Note: the PDK is modified. The flow below ran on ASAP7 with modified .lib files, in which the cells' delays, pin capacitances and power were randomly rescaled. The results are therefore not those of the original ASAP7. The other PDK files (.lef, .gds, wire RC) are unchanged.

$ cat src/rtl/mul_pkg.sv
// ---------------------------------------------------------------------------
// mul_pkg
// Shared definitions for the multiplier arbiter slice.
//   state_t          : sequencer state encoding (3 bits, five states)
//   DEFAULT_WIDTH    : default operand width
//   DEFAULT_TIMEOUT  : default number of WAIT cycles before a job is aborted
// ---------------------------------------------------------------------------
package mul_pkg;

    localparam int DEFAULT_WIDTH   = 32;
    localparam int DEFAULT_TIMEOUT = 255;

    typedef enum logic [2:0] {
        IDLE  = 3'd0,
        CLEAR = 3'd1,
        START = 3'd2,
        WAIT  = 3'd3,
        RESP  = 3'd4
    } state_t;

endpackage

$ cat src/rtl/rr_arb2.sv
// ---------------------------------------------------------------------------
// rr_arb2
// Two-input round-robin grant. The pointer names the preferred requester and
// only moves when the update strobe is high, at which point it hands
// preference to the requester that was not just served.
//   clk, reset   : clock, synchronous active-high reset (pointer -> 0)
//   req0, req1   : request lines
//   update       : pointer-update strobe
//   served       : index of the requester whose job just completed
//   grant_valid  : at least one request is present
//   grant_idx    : index of the requester that would be granted now
// ---------------------------------------------------------------------------
module rr_arb2 (
    input  logic clk,
    input  logic reset,
    input  logic req0,
    input  logic req1,
    input  logic update,
    input  logic served,
    output logic grant_valid,
    output logic grant_idx
);

    logic pointer;

    always_ff @(posedge clk) begin
        if (reset) begin
            pointer <= 1'b0;
        end else if (update) begin
            pointer <= ~served;
        end
    end

    // A lone requester wins regardless of the pointer; the pointer only
    // breaks ties.
    always_comb begin
        grant_valid = req0 | req1;
        grant_idx   = (req0 & req1) ? pointer : req1;
    end

endmodule

$ cat src/rtl/mul_arbiter.sv
// ---------------------------------------------------------------------------
// mul_arbiter
// Round-robin arbiter and sequencer in front of a single shared iterative
// multiplier. Grants one of two requesters, latches its operands, runs the
// multiplier clear/start/done handshake with a timeout, and returns the
// product with a one-cycle acknowledge.
//   clk, reset            : clock, synchronous active-high reset
//   req0/req1             : requests, held with operands until ack
//   a0,b0 / a1,b1         : operands per requester
//   ack0/ack1             : one-cycle completion pulse per requester
//   result, err           : product (0 on timeout) and timeout flag
//   busy                  : sequencer is not idle
//   mul_opclear           : one-cycle clear pulse to the multiplier
//   mul_opstart           : start level, held until done or timeout
//   mul_a, mul_b          : latched operands driven to the multiplier
//   mul_opdone            : multiplier completion level
//   mul_result            : multiplier product, valid with mul_opdone
// ---------------------------------------------------------------------------
module mul_arbiter
    import mul_pkg::*;
#(
    parameter int WIDTH   = DEFAULT_WIDTH,
    parameter int TIMEOUT = DEFAULT_TIMEOUT
) (
    input  logic               clk,
    input  logic               reset,
    input  logic               req0,
    input  logic               req1,
    input  logic [WIDTH-1:0]   a0,
    input  logic [WIDTH-1:0]   b0,
    input  logic [WIDTH-1:0]   a1,
    input  logic [WIDTH-1:0]   b1,
    output logic               ack0,
    output logic               ack1,
    output logic [2*WIDTH-1:0] result,
    output logic               err,
    output logic               busy,
    output logic               mul_opclear,
    output logic               mul_opstart,
    output logic [WIDTH-1:0]   mul_a,
    output logic [WIDTH-1:0]   mul_b,
    input  logic               mul_opdone,
    input  logic [2*WIDTH-1:0] mul_result
);

    localparam int CW = $clog2(TIMEOUT + 1);

    state_t        state;
    logic          grant;
    logic [CW-1:0] cnt;
    logic [CW-1:0] cnt_next;
    logic          arb_valid;
    logic          arb_idx;
    logic          ptr_update;

    assign ptr_update = (state == RESP);
    assign cnt_next   = cnt + CW'(1);

    rr_arb2 u_rr_arb2 (
        .clk         (clk),
        .reset       (reset),
        .req0        (req0),
        .req1        (req1),
        .update      (ptr_update),
        .served      (grant),
        .grant_valid (arb_valid),
        .grant_idx   (arb_idx)
    );

    // Sequencer with registered outputs: each output is set on the edge that
    // enters the state in which it must be visible, so mul_opclear is high
    // throughout CLEAR, mul_opstart throughout START/WAIT and the ack in RESP.
    // The WAIT check uses cnt_next so that the job is aborted after exactly
    // TIMEOUT WAIT cycles; a done arriving in that last cycle still wins.
    always_ff @(posedge clk) begin
        if (reset) begin
            state       <= IDLE;
            grant       <= 1'b0;
            cnt         <= '0;
            ack0        <= 1'b0;
            ack1        <= 1'b0;
            result      <= '0;
            err         <= 1'b0;
            busy        <= 1'b0;
            mul_opclear <= 1'b0;
            mul_opstart <= 1'b0;
            mul_a       <= '0;
            mul_b       <= '0;
        end else begin
            ack0        <= 1'b0;
            ack1        <= 1'b0;
            mul_opclear <= 1'b0;
            case (state)
                IDLE: begin
                    if (arb_valid) begin
                        grant       <= arb_idx;
                        mul_a       <= arb_idx ? a1 : a0;
                        mul_b       <= arb_idx ? b1 : b0;
                        mul_opclear <= 1'b1;
                        busy        <= 1'b1;
                        state       <= CLEAR;
                    end
                end
                CLEAR: begin
                    mul_opstart <= 1'b1;
                    state       <= START;
                end
                START: begin
                    cnt   <= '0;
                    state <= WAIT;
                end
                WAIT: begin
                    cnt <= cnt_next;
                    if (mul_opdone) begin
                        result      <= mul_result;
                        err         <= 1'b0;
                        mul_opstart <= 1'b0;
                        ack0        <= ~grant;
                        ack1        <= grant;
                        state       <= RESP;
                    end else if (cnt_next == CW'(TIMEOUT)) begin
                        result      <= '0;
                        err         <= 1'b1;
                        mul_opstart <= 1'b0;
                        ack0        <= ~grant;
                        ack1        <= grant;
                        state       <= RESP;
                    end
                end
                RESP: begin
                    busy  <= 1'b0;
                    state <= IDLE;
                end
                default: begin
                    busy        <= 1'b0;
                    mul_opstart <= 1'b0;
                    state       <= IDLE;
                end
            endcase
        end
    end

endmodule
$ cat config.mk
export PLATFORM = asap7
export DESIGN_NAME = mul_arbiter
export DESIGN_NICKNAME = d
export VERILOG_FILES = /design/src/rtl/mul_pkg.sv /design/src/rtl/rr_arb2.sv /design/src/rtl/mul_arbiter.sv
export SDC_FILE = /design/constraint.sdc
export NUM_CORES = 1
export LEC_CHECK = 0
export BC_NLDM_LIB_FILES = /design/modified/asap7sc7p5t_AO_RVT_FF_nldm_211120.lib /design/modified/asap7sc7p5t_INVBUF_RVT_FF_nldm_220122.lib /design/modified/asap7sc7p5t_OA_RVT_FF_nldm_211120.lib /design/modified/asap7sc7p5t_SIMPLE_RVT_FF_nldm_211120.lib /design/modified/asap7sc7p5t_SEQ_RVT_FF_nldm_220123.lib
export BUFFER_PORTS_ARGS = -buffer_cell BUFx2_ASAP7_75t_R
export CAP_MARGIN = 20
export CORE_UTILIZATION = 29
export CORNER = BC
export CTS_CLUSTER_SIZE = 30
export DETAILED_ROUTE_END_ITERATION = 7
export GPL_TIMING_DRIVEN = 0
export PLACE_DENSITY_LB_ADDON = 0.08
export SLEW_MARGIN = 20
export SYNTH_ARGS = -nofsm -noshare
export SYNTH_HDL_FRONTEND = slang
export SYNTH_SLANG_ARGS = --single-unit
$ cat constraint.sdc
# times in ps, capacitances in fF
create_clock -name clk -period 200 [get_ports clk]
set_input_delay 0 -clock clk [delete_from_list [all_inputs] [get_ports clk]]
set_output_delay 0 -clock clk [all_outputs]
set_load 1 [all_outputs]
$ cat asap7_excerpts/config.mk
# Some lines of asap7/config.mk
# The design's config.mk overrides what is set with ?=.
export DONT_USE_CELLS          = *x1p*_ASAP7* *xp*_ASAP7*
export DONT_USE_CELLS          += SDF* ICG*
export PLACE_DENSITY ?= 0.60
export MIN_ROUTING_LAYER       ?= M2
export MIN_CLK_ROUTING_LAYER   ?= M4
export MAX_ROUTING_LAYER       ?= M7
$ cat asap7_excerpts/tech.lef
# Some lines of asap7/lef/asap7_tech_1x_201209.lef
LAYER M2
  TYPE ROUTING ;
  DIRECTION HORIZONTAL ;
  WIDTH 0.018 ;
  PITCH 0.045 0.036 ;
END M2
LAYER M3
  TYPE ROUTING ;
  DIRECTION VERTICAL ;
  PITCH 0.036 ;
  WIDTH 0.018 ;
END M3
LAYER M4
  TYPE ROUTING ;
  DIRECTION HORIZONTAL ;
  PITCH 0.048 ;
  WIDTH 0.024 ;
END M4
LAYER M5
  TYPE ROUTING ;
  DIRECTION VERTICAL ;
  PITCH 0.048 ;
  WIDTH 0.024 ;
END M5
LAYER M6
  TYPE ROUTING ;
  DIRECTION HORIZONTAL ;
  PITCH 0.064 ;
  WIDTH 0.032 ;
END M6
LAYER M7
  TYPE ROUTING ;
  DIRECTION VERTICAL ;
  PITCH 0.064 ;
  WIDTH 0.032 ;
  TYPE ROUTING ;
  DIRECTION VERTICAL ;
END M7
# Some lines of asap7/lef/asap7sc7p5t_28_R_1x_220121a.lef
SITE asap7sc7p5t
  CLASS CORE ;
  SIZE 0.054 BY 0.270 ;
END asap7sc7p5t
$ cat asap7_excerpts/setRC.tcl
# Some lines of asap7/setRC.tcl
# Resistance in kohm and capacitance in fF, per um of wire. Final timing uses extracted values instead.
set_layer_rc -layer M2 -resistance 4.62311E-02 -capacitance 1.84542E-01
set_layer_rc -layer M3 -resistance 3.63251E-02 -capacitance 1.53955E-01
set_layer_rc -layer M4 -resistance 2.03083E-02 -capacitance 1.89434E-01
set_layer_rc -layer M5 -resistance 1.93005E-02 -capacitance 1.71593E-01
set_layer_rc -layer M6 -resistance 1.18619E-02 -capacitance 1.76146E-01
set_layer_rc -layer M7 -resistance 1.25311E-02 -capacitance 1.47030E-01
set_wire_rc -signal -resistance 3.23151E-02 -capacitance 1.73323E-01
set_wire_rc -clock -resistance 5.13971E-02 -capacitance 1.44549E-01
$ cat asap7_excerpts/modified/cells.lib
/* modified .lib (not the original values) */
/* An excerpt, not the whole library; the values are the modified ones that the flow read. Cells:
   for some kinds of gate, the type with the most total area after synthesis of the first run. Some
   cells of the worst setup path after layout of the first run are included. Delay tables are given
   for some arcs of that path, cut to the rows and columns near its slews and loads. Of an arc's
   conditions, only those that set its delay on the path are kept. Further tables are examples, with
   their first few index points only. Units and nominal conditions, the same in each file, are given
   once. Everything else is left out. */
/* /design/modified/asap7sc7p5t_AO_RVT_FF_nldm_211120.lib (modified) */
library (asap7sc7p5t_AO_RVT_FF_nldm_211120) {
  delay_model : table_lookup;
  capacitive_load_unit (1,ff);
  leakage_power_unit : "1pW";
  time_unit : "1ps";
  voltage_unit : "1V";
  input_threshold_pct_fall : 50;
  input_threshold_pct_rise : 50;
  nom_voltage : 0.77;
  output_threshold_pct_fall : 50;
  output_threshold_pct_rise : 50;
  slew_lower_threshold_pct_fall : 10;
  slew_lower_threshold_pct_rise : 10;
  slew_upper_threshold_pct_fall : 90;
  slew_upper_threshold_pct_rise : 90;
  lu_table_template (delay_template_7x7_x1) {
    variable_1 : input_net_transition;
    variable_2 : total_output_net_capacitance;
  }
  power_lut_template (power_template_7x7_x1) {
    variable_1 : input_transition_time;
    variable_2 : total_output_net_capacitance;
  }
  cell (AO32x1_ASAP7_75t_R) {
    area : 0.11664;
    leakage_power () {
      value : 94.0172;
    }
    pin (Y) {
      direction : output;
      function : "(A1 * A2 * A3) + (B1 * B2)";
      timing () {
        related_pin : "B1";
        timing_sense : positive_unate;
        timing_type : combinational;
        when : "(A1 * A2 * !A3 * B2)";
        cell_fall (delay_template_7x7_x1) {
          index_1 ("5, 10, 20");
          index_2 ("0.72, 1.44");
          values ( \
            "16.3449, 18.2938", \
            "17.3886, 19.3585", \
            "19.863, 21.8306" \
          );
        }
      }
      internal_power () {
        related_pin : "B2";
        when : "(!A1 * !A2 * !A3 * B1)";
        rise_power (power_template_7x7_x1) {
          index_1 ("5, 10, 20");
          index_2 ("0.72, 1.44, 2.88");
          values ( \
            "0.111909, 0.11598, 0.1206", \
            "0.108725, 0.112511, 0.117096", \
            "0.10561, 0.10699, 0.112202" \
          );
        }
      }
    }
    pin (A1) {
      direction : input;
      capacitance : 0.555933;
    }
    pin (A2) {
      direction : input;
      capacitance : 0.469737;
    }
    pin (A3) {
      direction : input;
      capacitance : 0.517448;
    }
    pin (B1) {
      direction : input;
      capacitance : 0.485909;
    }
    pin (B2) {
      direction : input;
      capacitance : 0.443089;
    }
  }
}
/* /design/modified/asap7sc7p5t_INVBUF_RVT_FF_nldm_220122.lib (modified) */
library (asap7sc7p5t_INVBUF_RVT_FF_nldm_211120) {
  lu_table_template (delay_template_7x7_x1) {
    variable_1 : input_net_transition;
    variable_2 : total_output_net_capacitance;
  }
  cell (BUFx2_ASAP7_75t_R) {
    area : 0.0729;
    leakage_power () {
      value : 93.9369;
    }
    pin (Y) {
      direction : output;
      function : "A";
      timing () {
        related_pin : "A";
        timing_sense : positive_unate;
        timing_type : combinational;
        cell_fall (delay_template_7x7_x1) {
          index_1 ("5, 10");
          index_2 ("1.44, 2.88");
          values ( \
            "8.30496, 9.67541", \
            "9.32046, 10.692" \
          );
        }
      }
    }
    pin (A) {
      direction : input;
      capacitance : 0.871333;
    }
  }
  cell (BUFx6f_ASAP7_75t_R) {
    area : 0.1458;
    pin (Y) {
      direction : output;
      function : "A";
      timing () {
        related_pin : "A";
        timing_sense : positive_unate;
        timing_type : combinational;
        cell_fall (delay_template_7x7_x1) {
          index_1 ("5, 10, 20");
          index_2 ("5.76, 11.52, 23.04, 46.08");
          values ( \
            "8.24166, 9.94089, 12.9553, 18.6871", \
            "9.29014, 11.0019, 14.0102, 19.7414", \
            "11.2125, 12.8929, 15.8995, 21.6459" \
          );
        }
      }
    }
    pin (A) {
      direction : input;
      capacitance : 2.01307;
    }
  }
  cell (INVx1_ASAP7_75t_R) {
    area : 0.04374;
    leakage_power () {
      value : 29.0284;
    }
    pin (Y) {
      direction : output;
      function : "!A";
      timing () {
        related_pin : "A";
        timing_sense : negative_unate;
        timing_type : combinational;
        cell_rise (delay_template_7x7_x1) {
          index_1 ("5, 10, 20");
          index_2 ("0.72, 1.44");
          values ( \
            "3.60364, 4.97388", \
            "4.62915, 6.14069", \
            "6.08044, 8.08822" \
          );
        }
      }
    }
    pin (A) {
      direction : input;
      capacitance : 0.69739;
    }
  }
}
/* /design/modified/asap7sc7p5t_OA_RVT_FF_nldm_211120.lib (modified) */
library (asap7sc7p5t_OA_RVT_FF_nldm_211120) {
  lu_table_template (delay_template_7x7_x1) {
    variable_1 : input_net_transition;
    variable_2 : total_output_net_capacitance;
  }
  power_lut_template (power_template_7x7_x1) {
    variable_1 : input_transition_time;
    variable_2 : total_output_net_capacitance;
  }
  cell (OA211x2_ASAP7_75t_R) {
    area : 0.11664;
    leakage_power () {
      value : 88.9947;
    }
    pin (Y) {
      direction : output;
      function : "(A1 * B * C) + (A2 * B * C)";
      timing () {
        related_pin : "A1";
        timing_sense : positive_unate;
        timing_type : combinational;
        cell_rise (delay_template_7x7_x1) {
          index_1 ("5, 10, 20");
          index_2 ("1.44, 2.88, 5.76");
          values ( \
            "15.8744, 18.2397, 22.1462", \
            "17.0385, 19.3253, 23.2507", \
            "19.2799, 21.6223, 25.5328" \
          );
        }
      }
      internal_power () {
        related_pin : "C";
        when : "(!A1 * A2 * B)";
        rise_power (power_template_7x7_x1) {
          index_1 ("5, 10");
          index_2 ("1.44, 2.88");
          values ( \
            "0.239452, 0.245712", \
            "0.237232, 0.24328" \
          );
        }
      }
    }
    pin (A1) {
      direction : input;
      capacitance : 0.595283;
    }
    pin (A2) {
      direction : input;
      capacitance : 0.627461;
    }
    pin (B) {
      direction : input;
      capacitance : 0.480719;
    }
    pin (C) {
      direction : input;
      capacitance : 0.491987;
    }
  }
}
/* /design/modified/asap7sc7p5t_SIMPLE_RVT_FF_nldm_211120.lib (modified) */
library (asap7sc7p5t_SIMPLE_RVT_FF_nldm_250407) {
  lu_table_template (delay_template_7x7) {
    variable_1 : input_net_transition;
    variable_2 : total_output_net_capacitance;
  }
  cell (AND3x1_ASAP7_75t_R) {
    area : 0.08748;
    cell_leakage_power : 56.0996;
    leakage_power () {
      value : 56.0996;
    }
    pin (Y) {
      direction : output;
      function : "(A * B * C)";
      timing () {
        related_pin : "A";
        timing_sense : positive_unate;
        timing_type : combinational;
        cell_rise (delay_template_7x7) {
          index_1 ("5, 10");
          index_2 ("0.72, 1.44");
          values ( \
            "14.1103, 16.4036", \
            "15.2352, 17.5157" \
          );
        }
      }
    }
    pin (A) {
      direction : input;
      capacitance : 0.659855;
    }
    pin (B) {
      direction : input;
      capacitance : 0.618571;
    }
    pin (C) {
      direction : input;
      capacitance : 0.651871;
    }
  }
  cell (NAND2x1_ASAP7_75t_R) {
    area : 0.08748;
    cell_leakage_power : 62.7996;
    leakage_power () {
      value : 62.7996;
    }
    pin (Y) {
      direction : output;
      function : "(!A) + (!B)";
      timing () {
        related_pin : "A";
        timing_sense : negative_unate;
        timing_type : combinational;
        cell_rise (delay_template_7x7) {
          index_1 ("5, 10, 20");
          index_2 ("0.72, 1.44");
          values ( \
            "5.66111, 7.12276", \
            "6.85761, 8.32799", \
            "8.97484, 10.7244" \
          );
        }
      }
    }
    pin (A) {
      direction : input;
      capacitance : 1.61847;
    }
    pin (B) {
      direction : input;
      capacitance : 1.62082;
    }
  }
  cell (NOR2x1_ASAP7_75t_R) {
    area : 0.08748;
    cell_leakage_power : 62.8459;
    leakage_power () {
      value : 62.8459;
    }
    pin (Y) {
      direction : output;
      function : "(!A * !B)";
      timing () {
        related_pin : "A";
        timing_sense : negative_unate;
        timing_type : combinational;
        cell_rise (delay_template_7x7) {
          index_1 ("5, 10");
          index_2 ("0.72, 1.44, 2.88");
          values ( \
            "6.10934, 7.81028, 11.1371", \
            "7.20671, 8.96194, 12.3054" \
          );
        }
      }
    }
    pin (A) {
      direction : input;
      capacitance : 1.08944;
    }
    pin (B) {
      direction : input;
      capacitance : 1.10419;
    }
  }
  cell (OR3x1_ASAP7_75t_R) {
    area : 0.08748;
    cell_leakage_power : 53.877;
    leakage_power () {
      value : 53.877;
    }
    pin (Y) {
      direction : output;
      function : "(A) + (B) + (C)";
    }
    pin (A) {
      direction : input;
      capacitance : 0.83673;
    }
    pin (B) {
      direction : input;
      capacitance : 0.784879;
    }
    pin (C) {
      direction : input;
      capacitance : 0.827223;
    }
  }
  cell (OR5x2_ASAP7_75t_R) {
    area : 0.13122;
    pin (Y) {
      direction : output;
      function : "(A) + (B) + (C) + (D) + (E)";
      timing () {
        related_pin : "D";
        timing_sense : positive_unate;
        timing_type : combinational;
        cell_fall (delay_template_7x7) {
          index_1 ("10, 20, 40");
          index_2 ("1.44, 2.88, 5.76");
          values ( \
            "27.843, 30.3896, 34.4514", \
            "29.0147, 31.5564, 35.6214", \
            "31.0975, 33.6308, 37.6948" \
          );
        }
      }
    }
    pin (A) {
      direction : input;
      capacitance : 0.726097;
    }
    pin (B) {
      direction : input;
      capacitance : 0.668855;
    }
    pin (C) {
      direction : input;
      capacitance : 0.666309;
    }
    pin (D) {
      direction : input;
      capacitance : 0.66615;
    }
    pin (E) {
      direction : input;
      capacitance : 0.719876;
    }
  }
  cell (XOR2x2_ASAP7_75t_R) {
    area : 0.16038;
    cell_leakage_power : 151.411;
    leakage_power () {
      value : 151.411;
    }
    pin (Y) {
      direction : output;
      function : "(A * !B) + (!A * B)";
      timing () {
        related_pin : "A";
        timing_sense : non_unate;
        timing_type : combinational;
        cell_rise (delay_template_7x7) {
          index_1 ("5, 10");
          index_2 ("1.44, 2.88");
          values ( \
            "16.4296, 18.2684", \
            "17.4733, 19.315" \
          );
        }
      }
    }
    pin (A) {
      direction : input;
      capacitance : 1.27466;
    }
    pin (B) {
      direction : input;
      capacitance : 1.38463;
    }
  }
}
/* /design/modified/asap7sc7p5t_SEQ_RVT_FF_nldm_220123.lib (modified) */
library (asap7sc7p5t_SEQ_RVT_FF_nldm_220123) {
  lu_table_template (delay_template_7x7) {
    variable_1 : input_net_transition;
    variable_2 : total_output_net_capacitance;
  }
  power_lut_template (passive_power_template_7x1) {
    variable_1 : input_transition_time;
  }
  cell (DFFHQNx1_ASAP7_75t_R) {
    area : 0.2916;
    leakage_power () {
      value : 162.754;
    }
    pin (QN) {
      direction : output;
      function : "IQN";
      timing () {
        related_pin : "CLK";
        timing_sense : non_unate;
        timing_type : rising_edge;
        cell_fall (delay_template_7x7) {
          index_1 ("5, 10, 20");
          index_2 ("2.88, 5.76, 11.52");
          values ( \
            "33.6681, 40.8447, 52.8145", \
            "34.907, 42.0827, 54.0407", \
            "37.102, 44.2801, 56.2626" \
          );
        }
      }
    }
    pin (CLK) {
      direction : input;
      capacitance : 0.52723;
      internal_power () {
        when : "(!D * !QN)";
        fall_power (passive_power_template_7x1) {
          index_1 ("5, 10, 20");
          values ( \
            "0.642345, 0.63716, 0.632546" \
          );
        }
      }
    }
    pin (D) {
      direction : input;
      capacitance : 0.627563;
    }
    ff (IQN,IQNN) {
      clocked_on : "CLK";
      next_state : "!D";
    }
  }
}
# results with the modified .lib
Use of the excerpt's cells after synthesis of the first run
{"cell": "DFFHQNx1", "n": 147, "area_um2": 42.865}
{"cell": "OA211x2", "n": 68, "area_um2": 7.932}
{"cell": "AO32x1", "n": 66, "area_um2": 7.698}
{"cell": "INVx1", "n": 147, "area_um2": 6.430}
{"cell": "NAND2x1", "n": 70, "area_um2": 6.124}
{"cell": "AND3x1", "n": 69, "area_um2": 6.036}
{"cell": "BUFx2", "n": 58, "area_um2": 4.228}
{"cell": "BUFx6f", "n": 7, "area_um2": 1.021}
{"cell": "NOR2x1", "n": 7, "area_um2": 0.612}
{"cell": "OR3x1", "n": 6, "area_um2": 0.525}
{"cell": "XOR2x2", "n": 1, "area_um2": 0.160}
{"cell": "OR5x2", "n": 1, "area_um2": 0.131}
{"cell": "other types (12)", "n": 105, "area_um2": 9.871}
{"cell": "all cells", "n": 752, "area_um2": 93.633}

Worst setup path after layout of the first run, arc by arc
Extracted parasitics: loads include the wires, and delays are computed at the effective capacitance, not at the whole load.
{"block": "layout_path_start", "path_kind": "flip-flop to flip-flop", "launch_clock_arrival_ps": 42.8}
{"cell": "DFFHQNx1", "pins": "CLK->QN", "edges": "rise->fall", "input_wire_delay_ps": 0.0, "in_slew_ps": 7.3, "fanout": 6, "load_cap_fF": 5.58, "cell_delay_ps": 40.8, "out_arrival_ps": 83.6}
{"cell": "OR3x1", "pins": "A->Y", "edges": "fall->fall", "input_wire_delay_ps": 0.3, "in_slew_ps": 31.3, "fanout": 2, "load_cap_fF": 2.37, "cell_delay_ps": 21.1, "out_arrival_ps": 105.1}
{"cell": "OR5x2", "pins": "D->Y", "edges": "fall->fall", "input_wire_delay_ps": 0.3, "in_slew_ps": 12.6, "fanout": 6, "load_cap_fF": 5.58, "cell_delay_ps": 34.2, "out_arrival_ps": 139.6}
{"cell": "AO22x2", "pins": "A1->Y", "edges": "fall->fall", "input_wire_delay_ps": 0.5, "in_slew_ps": 18.7, "fanout": 1, "load_cap_fF": 2.02, "cell_delay_ps": 18.8, "out_arrival_ps": 158.9}
{"cell": "BUFx6f", "pins": "A->Y", "edges": "fall->fall", "input_wire_delay_ps": 0.1, "in_slew_ps": 8.3, "fanout": 10, "load_cap_fF": 16.86, "cell_delay_ps": 10.6, "out_arrival_ps": 169.5}
{"cell": "BUFx6f", "pins": "A->Y", "edges": "fall->fall", "input_wire_delay_ps": 4.0, "in_slew_ps": 17.1, "fanout": 10, "load_cap_fF": 6.65, "cell_delay_ps": 10.6, "out_arrival_ps": 184.1}
{"cell": "AO32x1", "pins": "B1->Y", "edges": "fall->fall", "input_wire_delay_ps": 0.9, "in_slew_ps": 6.7, "fanout": 1, "load_cap_fF": 0.93, "cell_delay_ps": 17.3, "out_arrival_ps": 202.3}
{"cell": "BUFx2", "pins": "A->Y", "edges": "fall->fall", "input_wire_delay_ps": 0.1, "in_slew_ps": 7.7, "fanout": 1, "load_cap_fF": 0.96, "cell_delay_ps": 8.4, "out_arrival_ps": 210.7}
{"cell": "BUFx2", "pins": "A->Y", "edges": "fall->fall", "input_wire_delay_ps": 0.1, "in_slew_ps": 3.6, "fanout": 1, "load_cap_fF": 0.75, "cell_delay_ps": 7.4, "out_arrival_ps": 218.2}
{"block": "layout_path_end", "arrival_ps": 218.2, "required_ps": 238.7, "path_slack_ps": 20.5}

# results with the modified .lib
==> results by stage, run 1 <==
Timing:
- The number of setup violations in the final report is 0.
- At the pin with the least slew margin, the transition time is just over 50 ps.
- In this run the tightest slew margin relative to its limit is 0.8391.
- On the final layout, the worst clock skew is about 3.4 ps.
- The worst path needs 179.5 ps of the cycle, external delays included.
- The final count of hold timing violations is 18.
- The upper clock frequency limit is between 5000 and 6000 MHz.
- The number of max-slew violations in the final report is 0.
- Setup repair after global routing left no endpoint under its margin.
- The worst hold margin is -10.44 ps.
- Adding up every negative setup slack in the final design gives 0 ps.
- Of the available clock period, the critical path in the final layout requires 0.8976.

Synthesis:
- Of the synthesized area, sequential elements account for 0.4578.
- Of the total synthesized cell area, the portion taken by full adders, half adders and majority gates is 0.
- The number of nets in the synthesized netlist is approximately 950.
- The Yosys warning count is 1.
- The largest family of logic cells by synthesized area is compound AO/OA/AOI/OAI gates.
- Of the total synthesized cell area, the portion taken by XOR and XNOR cells is 0.001713.
- The count of distinct cell types in the synthesized netlist is 24.
- Synthesis produced 752 cells.
- The area fraction in compound gates after synthesis is 0.2499.
- After synthesis the cells add up to roughly 94 um^2.
- A synthesized cell averages about 0.12 um^2.
- The post-synthesis share of cell area spent on and, or, nand and nor gates is 0.1658.
- The post-synthesis sequential element count is approximately 150.

Clock tree:
- CTS placed an instance of BUFx4 at the clock tree root.
- The clock tree synthesis step divided the H-tree into 4 levels.
- The number of buffers inserted during clock tree synthesis is 17.
- The maximum clock insertion buffer count is 2.
- The clock tree from TritonCTS is built.
- The number of sinks on the clock net is 147.
- The number of hold buffers added after CTS was between 200 and 300.
- For the worst-skew pair, the clock arrives at the later sink with an insertion delay of ~44 ps.
- The clock-pin slew of the registers on the worst-case setup and hold paths is approximately 7.6 ps.
- The number of cells upsized or downsized after cts is 0.
- The buffers inserted during post-CTS setup optimization is 0.

Floorplan:
- The starting density of the core is 0.2931.
- The floorplan step set the die height to approximately 20 um.
- The area enclosed by the die boundary is about 400 um^2.
- The top-level I/O count is 331.
- The core area is between 300 and 400 um^2.
- The number of placement rows is 66.
- The die width is approximately 20 um.

Layout:
- The number of antenna diodes in the final layout is 0.
- The count of nets after finishing is approximately 1,900.
- The share of final-layout standard cells stronger than drive strength 1 is 0.6397.
- The library cells used most frequently in the layout, excluding fill and tap cells, are BUFx2, INVx1, DFFHQNx1, NAND2x1, AND3x1.
- The library cell used most frequently in the layout, excluding fill and tap cells, is BUFx2.
- Relative to the synthesized area, the layout overhead comes to 78.74%.

Setup path:
- The largest fanout on the critical path is 10.
- The required time of the critical path is roughly 240 ps.
- The reg-to-reg startpoint is cnt[2]$_SDFFE_PP0P_.
- The most critical setup path has its startpoint at cnt[2]$_SDFFE_PP0P_.
- For the worst setup path, the data arrival time is roughly 220 ps.
- STA classifies the critical path endpoint as a flop.
- For flop-to-flop paths, the worst setup slack is between 20 and 25 ps.
- The cell depth of the worst flop-to-flop path is 8.
- In this run the worst setup path terminates at result[28]$_SDFFE_PP0P_.
- The endpoint of the worst-slack reg-to-reg timing path is result[28]$_SDFFE_PP0P_.
- The critical path is of the reg -> reg type.
- The startpoint type of the worst setup path is a flop.

Power:
- In this run the power spent charging and discharging nets is roughly 1 mW.
- Of the total power, the share spent switching nets is 0.3038.
- The share of total power dissipated in the clock network is 0.359.
- The share of total power dissipated in sequential elements is 0.352.
- The overall power consumption is approximately 3.3 mW.
- The total leakage power is between 100 and 150 nW.
- Cell internal power was estimated by the tool at 2.323 mW.
- The power per cell area is between 15,000 and 20,000 mW/mm^2.
- IR analysis of the VDD net gives a maximum drop of between 7000 and 8000 uV.
- The part of the power in combinational logic is 0.290.

Outcome:
- The final reports fail on negative hold slack.
- The run finished, with violations left.

Global routing:
- The number of global-route vias before repair is slightly below 9,000.
- Entering global routing, the biggest net connects 17 pins.
- The first global-routing pass estimated 4566 um of wire.
- In the global route stage, overall resource usage came out at 0.08935.
- The total overflow left after global routing is 0.

Flow run:
- Max-cap violations in this run came to 0.

Route:
- In this run, the number of DRC markers left after iteration 0 of detailed routing was roughly 170.
- The pre-antenna-repair detailed-routing pass consisted of 4 iterations.
- The detailed-route vias per instance is 5.923.
- After detailed routing, the total wire length is between 3000 and 4000 um.
- After detailed routing, the number of remaining DRC violations is 0.
- The post-route M2 wirelength is 1195 um.
- The average detailed-routed wire length per instance is 1.796 um.
- The via count of the routed design is around 11,000.
- The antenna violation net count after detailed routing is 0.
- The routed design uses between 1000 and 1500 um of M3 wire.
- After detailed routing, the M4 layer carries about 450 um of wire.

Place:
- Once detailed placement completed, the half-perimeter wirelength came to around 2200 um.
- The number of buffers added on ports is 330.
- The last weighted congestion value of the routability-driven placer is approximately 0.55.

Worst hold path:
- In this run the worst hold path is classified as in -> reg.
- The hold path depth is 5.
[worst min path at each step]
stage                              end           start  slack (ps)
3_5_place_dp   result[62]$_SDFFE_PP0P_  mul_result[62]          12
4_1_cts         mul_b[26]$_SDFFE_PP0P_          b0[26]         -21
2_1_floorplan  result[62]$_SDFFE_PP0P_  mul_result[62]           4
6_report       result[33]$_SDFFE_PP0P_  mul_result[33]         -10
5_1_grt         result[8]$_SDFFE_PP0P_   mul_result[8]         -13
3_3_place_gp   result[62]$_SDFFE_PP0P_  mul_result[62]          11
[per-layer routing]
layer	vias to the layer above	global-route usage	share of wire
M6	0	0	0
M2	5422	0.1960	0.37
M3	712	0.1572	0.45
M1	4383	-	-
M7	-	0	0
M5	0	0.03141	0.042
M4	144	0.05742	0.14
[cells in the mapped netlist]
| library cell | count | area [um^2] |
|---|---|---|
| OA211x2 | 68 | 7.932 |
| BUFx2 | 58 | 4.228 |
| AOI21x1 | 3 | 0.3499 |
| AND4x1 | 3 | 0.3062 |
| OA21x2 | 3 | 0.3062 |
| OR4x1 | 5 | 0.5103 |
| OR3x1 | 6 | 0.5249 |
| AO21x1 | 68 | 5.949 |
| NOR2x1 | 7 | 0.6124 |
| AND2x2 | 8 | 0.6998 |
| XOR2x2 | 1 | 0.1604 |
| OR5x2 | 1 | 0.1312 |
| BUFx6f | 7 | 1.021 |
| AO33x2 | 1 | 0.1458 |
| DFFHQNx1 | 147 | 42.87 |
| AO32x1 | 66 | 7.698 |
| OAI21x1 | 6 | 0.6998 |
| AND3x1 | 69 | 6.036 |
| AO22x2 | 1 | 0.1458 |
| INVx1 | 147 | 6.430 |
| OR5x1 | 2 | 0.2333 |
| NAND2x1 | 70 | 6.124 |
| AOI211x1 | 1 | 0.1750 |
| OR2x2 | 4 | 0.3499 |
[power groups by stage]
stage / logic (mW) / clock network, mW / registers, mW
global placement: 0.663 / 0 / 1.20
global route: 1.01 / 1.25 / 1.18
detailed placement: 0.662 / 0 / 1.19
floorplan: 0.419 / 0 / 1.19
finish: 0.967 / 1.20 / 1.17
CTS: 0.783 / 1.22 / 1.18
[cells by family after synthesis]
| logic type | count (synthesis) |
|---|---|
| compound gates | 217 |
| xor+xnor | 1 |
| buf+inv | 212 |
| flops | 147 |
| simple gates | 175 |
[critical path: stages, from the launching register on]
cell	delay (ps)
DFFHQNx1	41
OR3x1	21
OR5x2	34
AO22x2	19
BUFx6f	11
BUFx6f	11
AO32x1	17
BUFx2	8
BUFx2	7
[state kept, by name, indices dropped and copies added (netlist names), 3 cells and up]
signal / flops
cnt: 8
mul_a: 32
mul_b: 32
result: 64
state: 3
[per-stage QoR]
| step | hold slack (ps) | worst slack [ps] | std cells | instance area (um^2) | utilization |
|---|---|---|---|---|---|
| after detailed placement | 11.78 | 28.57 | 1214 | 121.5 | 0.3804 |
| after global routing | -12.61 | 15.35 | 1800 | 167.4 | 0.5239 |
| after CTS | -21.02 | 21.48 | 1499 | 145.4 | 0.4552 |
| after floorplan | 3.996 | 45.83 | 752 | 93.63 | - |
| after global placement | 11.49 | 27.94 | 1214 | 121.5 | 0.3804 |
| final | -10.44 | 20.48 | 1800 | 167.4 | 0.5239 |
[final cells by class]
class,instances,area [um^2]
Fill cell,1819,152.1
Timing Repair Buffer,884,64.44
Sequential cell,147,42.87
Multi-Input combinational cell,393,39.09
Inverter,147,6.430
Buffer,65,5.249
Clock buffer,25,4.855
Tap cell,132,3.849
Clock inverter,7,0.5832
Power figures use the tool's default switching activity.
==> inputs of run 2 (changes only) <==
Settings changed: GPL_ROUTABILITY_DRIVEN set to 0, RECOVER_POWER set to 50, TNS_END_PERCENT set to 5.
# results with the modified .lib
==> run 2 against run 1 <==
Against the previous run:
- clock-buffer cell count unchanged
- routed wire length unchanged
- die area unchanged
- final area about the same
- via count about the same
- largest cell class unchanged
- final cell count unchanged
- critical path depth unchanged
- register-to-register slack about the same
- flip-flop and latch count unchanged
- the flow still finishes with violations (negative hold slack)
- critical path type unchanged
- non-clock buffer count unchanged
- critical endpoint unchanged
==> results by stage, run 2 (synthesis results as in run 1) <==
Clock tree:
- The buffers inserted during post-CTS setup optimization is 0.
- The number of sinks on the clock net is ~150.
- The insertion delay to the later sink of the worst-skew pair is around 44 ps.
- The number of buffers inserted by hold repair at cts is about 250.
- The level count of the clock H-tree is 4.
- The maximum clock insertion buffer count is 2.
- The number of buffers inserted during clock tree synthesis is 17.
- The clock-pin slew of the registers on the worst-case setup and hold paths is ~7.6 ps.
- The clock tree from TritonCTS is built.
- The tree is rooted in a BUFx4.
- The number of cells upsized or downsized after cts is 0.

Outcome:
- The checks that failed: negative hold slack.
- The run finished, with violations left.

Layout:
- The layout has between 1,500 and 2,000 filler cells.
- The share of final-layout standard cells stronger than drive strength 1 is 0.6391.
- The top cell types in the final layout, fill and taps aside, are BUFx2, INVx1, DFFHQNx1, NAND2x1, AND3x1.
- The largest registers in the layout are result (64), mul_a (32), mul_b (32).
- The layout overhead on the synthesized area is 78.73%.
- The final instance count without filler cells is 1,800.
- The number of flip-flops in the largest register is 64.
- The number of antenna diodes in the final layout is 0.
- The register with the most flip-flops is result.
- At the end of the flow, the number of nets in the layout was between 1,500 and 2,000.
- The most common cell after layout, fill and taps aside is BUFx2.

Floorplan:
- In this run the count of I/O pins placed on the die edge is between 300 and 400.
- The die width is ~20 um.
- The number of placement rows is 66.
- After floorplanning, the core was sized to cover between 300 and 400 um^2.
- The starting density of the core is 0.2931.
- The area enclosed by the die boundary is approximately 400 um^2.
- The height of the chip is 19.97 um.

Setup path:
- The required time of the critical path is between 200 and 250 ps.
- Traced cell by cell, the critical path runs through OR3x1, OR5x1, AO22x2, BUFx6f, BUFx6f, AO32x1, BUFx2, BUFx2.
- On the worst path, the slowest cell contributes a delay of 41 ps.
- The cell depth of the worst flop-to-flop path is 8.
- The startpoint identified for the worst register-to-register timing path is cnt[2]$_SDFFE_PP0P_.
- The critical path starts at cnt[2]$_SDFFE_PP0P_.
- The endpoint identified for the worst register-to-register timing path is result[28]$_SDFFE_PP0P_.
- Following the worst setup path forward leads to its endpoint at result[28]$_SDFFE_PP0P_.
- The worst setup path is captured at a flop.
- The worst setup path is launched from a flop.
- For the worst setup path, the data arrival time is 220 ps.
- The largest fanout on the critical path is 10.
- The critical setup path kind is reg -> reg.
- The worst register-to-register path has a setup slack of 19 ps.
- The worst-path cell with the longest stage delay is DFFHQNx1.

Timing:
- Setup slack closes at roughly 19 ps.
- Setup total negative slack on the finished layout was measured at 0 ps.
- The number of max-slew violations in the final report is 0.
- Hold timing on the final database bottoms out at a slack of -10.44 ps.
- The transition time at the pin with the least slew margin is 51.47 ps.
- Setup repair after global routing left no endpoint under its margin.
- Counting I/O delays and the setup requirement, the final critical path takes 181.0 ps.
- The relative slew slack is 0.8391.
- On the final layout, the worst clock skew is around 3.4 ps.
- Dividing the final minimum period by the clock period gives 0.9048.
- The upper clock frequency limit is roughly 5500 MHz.
- The final count of hold timing violations is 18.
- The number of setup violations in the final report is 0.

Route:
- For this block, wires on M2 add up to 1196 um.
- The detailed-route vias per instance is a little under 6.
- The final routed wirelength across all metal layers is roughly 3200 um.
- The antenna violation net count after detailed routing is 0.
- For this block, the via count after detailed routing is between 10,000 and 15,000.
- The M3 routed wirelength is roughly 1500 um.
- Detailed routing placed a total of 447 um of wire on M4.
- Signal routing reaches up to M5.
- The average detailed-routed wire length per instance is around 1.8 um.
- The first detailed-routing pass took 4 iterations.
- After detailed routing, the number of remaining DRC violations is 0.
- In this run, the number of DRC markers left after iteration 0 of detailed routing was ~170.

Power:
- The total leakage power is 108.0 nW.
- The power per cell area is about 20,000 mW/mm^2.
- The overall power consumption is approximately 3.3 mW.
- IR analysis of the VDD net gives a maximum drop of about 7400 uV.

Global routing:
- The number of global-route vias before repair is 8,857.
- The first-pass GRT wire length is approximately 4600 um.
- The largest net degree at the start of global routing is 17.
- The overall fraction of global-route tracks in use is 0.08935.
- Summed over all layers, the global routing overflow is 0.

Place:
- The cell count after placement is between 1,000 and 1,500.
- The minimum setup slack after placement is about 29 ps.
- Detailed placement finished with a half-perimeter wire length of approximately 2200 um.
- Input and output buffers added on the ports amount to 330.

Worst hold path:
- Counting instances, the worst hold path has a depth of 5.
- The worst hold path belongs to the class in -> reg.

Flow run:
- The tool flagged a number of max-cap violations equal to 0.
run 2: worst min path at each step:
stage	startpoint	endpoint	slack (ps)
floorplan	mul_result[62]	result[62]$_SDFFE_PP0P_	4
finish	mul_result[33]	result[33]$_SDFFE_PP0P_	-10
global placement	mul_result[62]	result[62]$_SDFFE_PP0P_	11
detailed placement	mul_result[62]	result[62]$_SDFFE_PP0P_	12
global route	mul_result[8]	result[8]$_SDFFE_PP0P_	-13
CTS	b0[26]	mul_b[26]$_SDFFE_PP0P_	-21
run 2: cell type report:
cell class | count | area (um^2) | area share
clock inverters | 7 | 0.5832 | 0.003485
multi-input cells | 393 | 39.07 | 0.2335
flip-flops and latches | 147 | 42.87 | 0.2561
plain buffers | 65 | 5.249 | 0.03136
well taps | 132 | 3.849 | 0.02300
repair buffers | 884 | 64.44 | 0.3851
inverters | 147 | 6.430 | 0.03842
clock buffers | 25 | 4.855 | 0.02901
run 2: power by group:
| group | leakage [nW] | switching (mW) | internal (mW) |
|---|---|---|---|
| Sequential | 25.9 | 0.0724 | 1.10 |
| Combinational | 76.8 | 0.426 | 0.540 |
| Clock | 5.33 | 0.515 | 0.682 |
| Total | 108 | 1.01 | 2.32 |
run 2: routing by layer:
metal / up-vias / GRT usage
M7: - / 0
M4: 144 / 0.05742
M2: 5422 / 0.1960
M5: 0 / 0.03141
M3: 710 / 0.1572
M1: 4383 / -
M6: 0 / 0
run 2: through the flow:
step	util	area (um^2)	hold WS [ps]
2_1_floorplan	-	93.63	3.996
3_3_place_gp	0.3804	121.5	11.49
3_5_place_dp	0.3804	121.5	11.78
4_1_cts	0.4552	145.4	-21.02
5_1_grt	0.5238	167.3	-12.61
6_report	0.5238	167.3	-10.44
run 2: worst max-delay path, delay by kind of cell (launching register included):
kind	cells	cell delay, ps
AOI/OAI and AO/OA	2	37
and+or+nand+nor	2	55
DFF	1	41
buffers and inverters	4	37
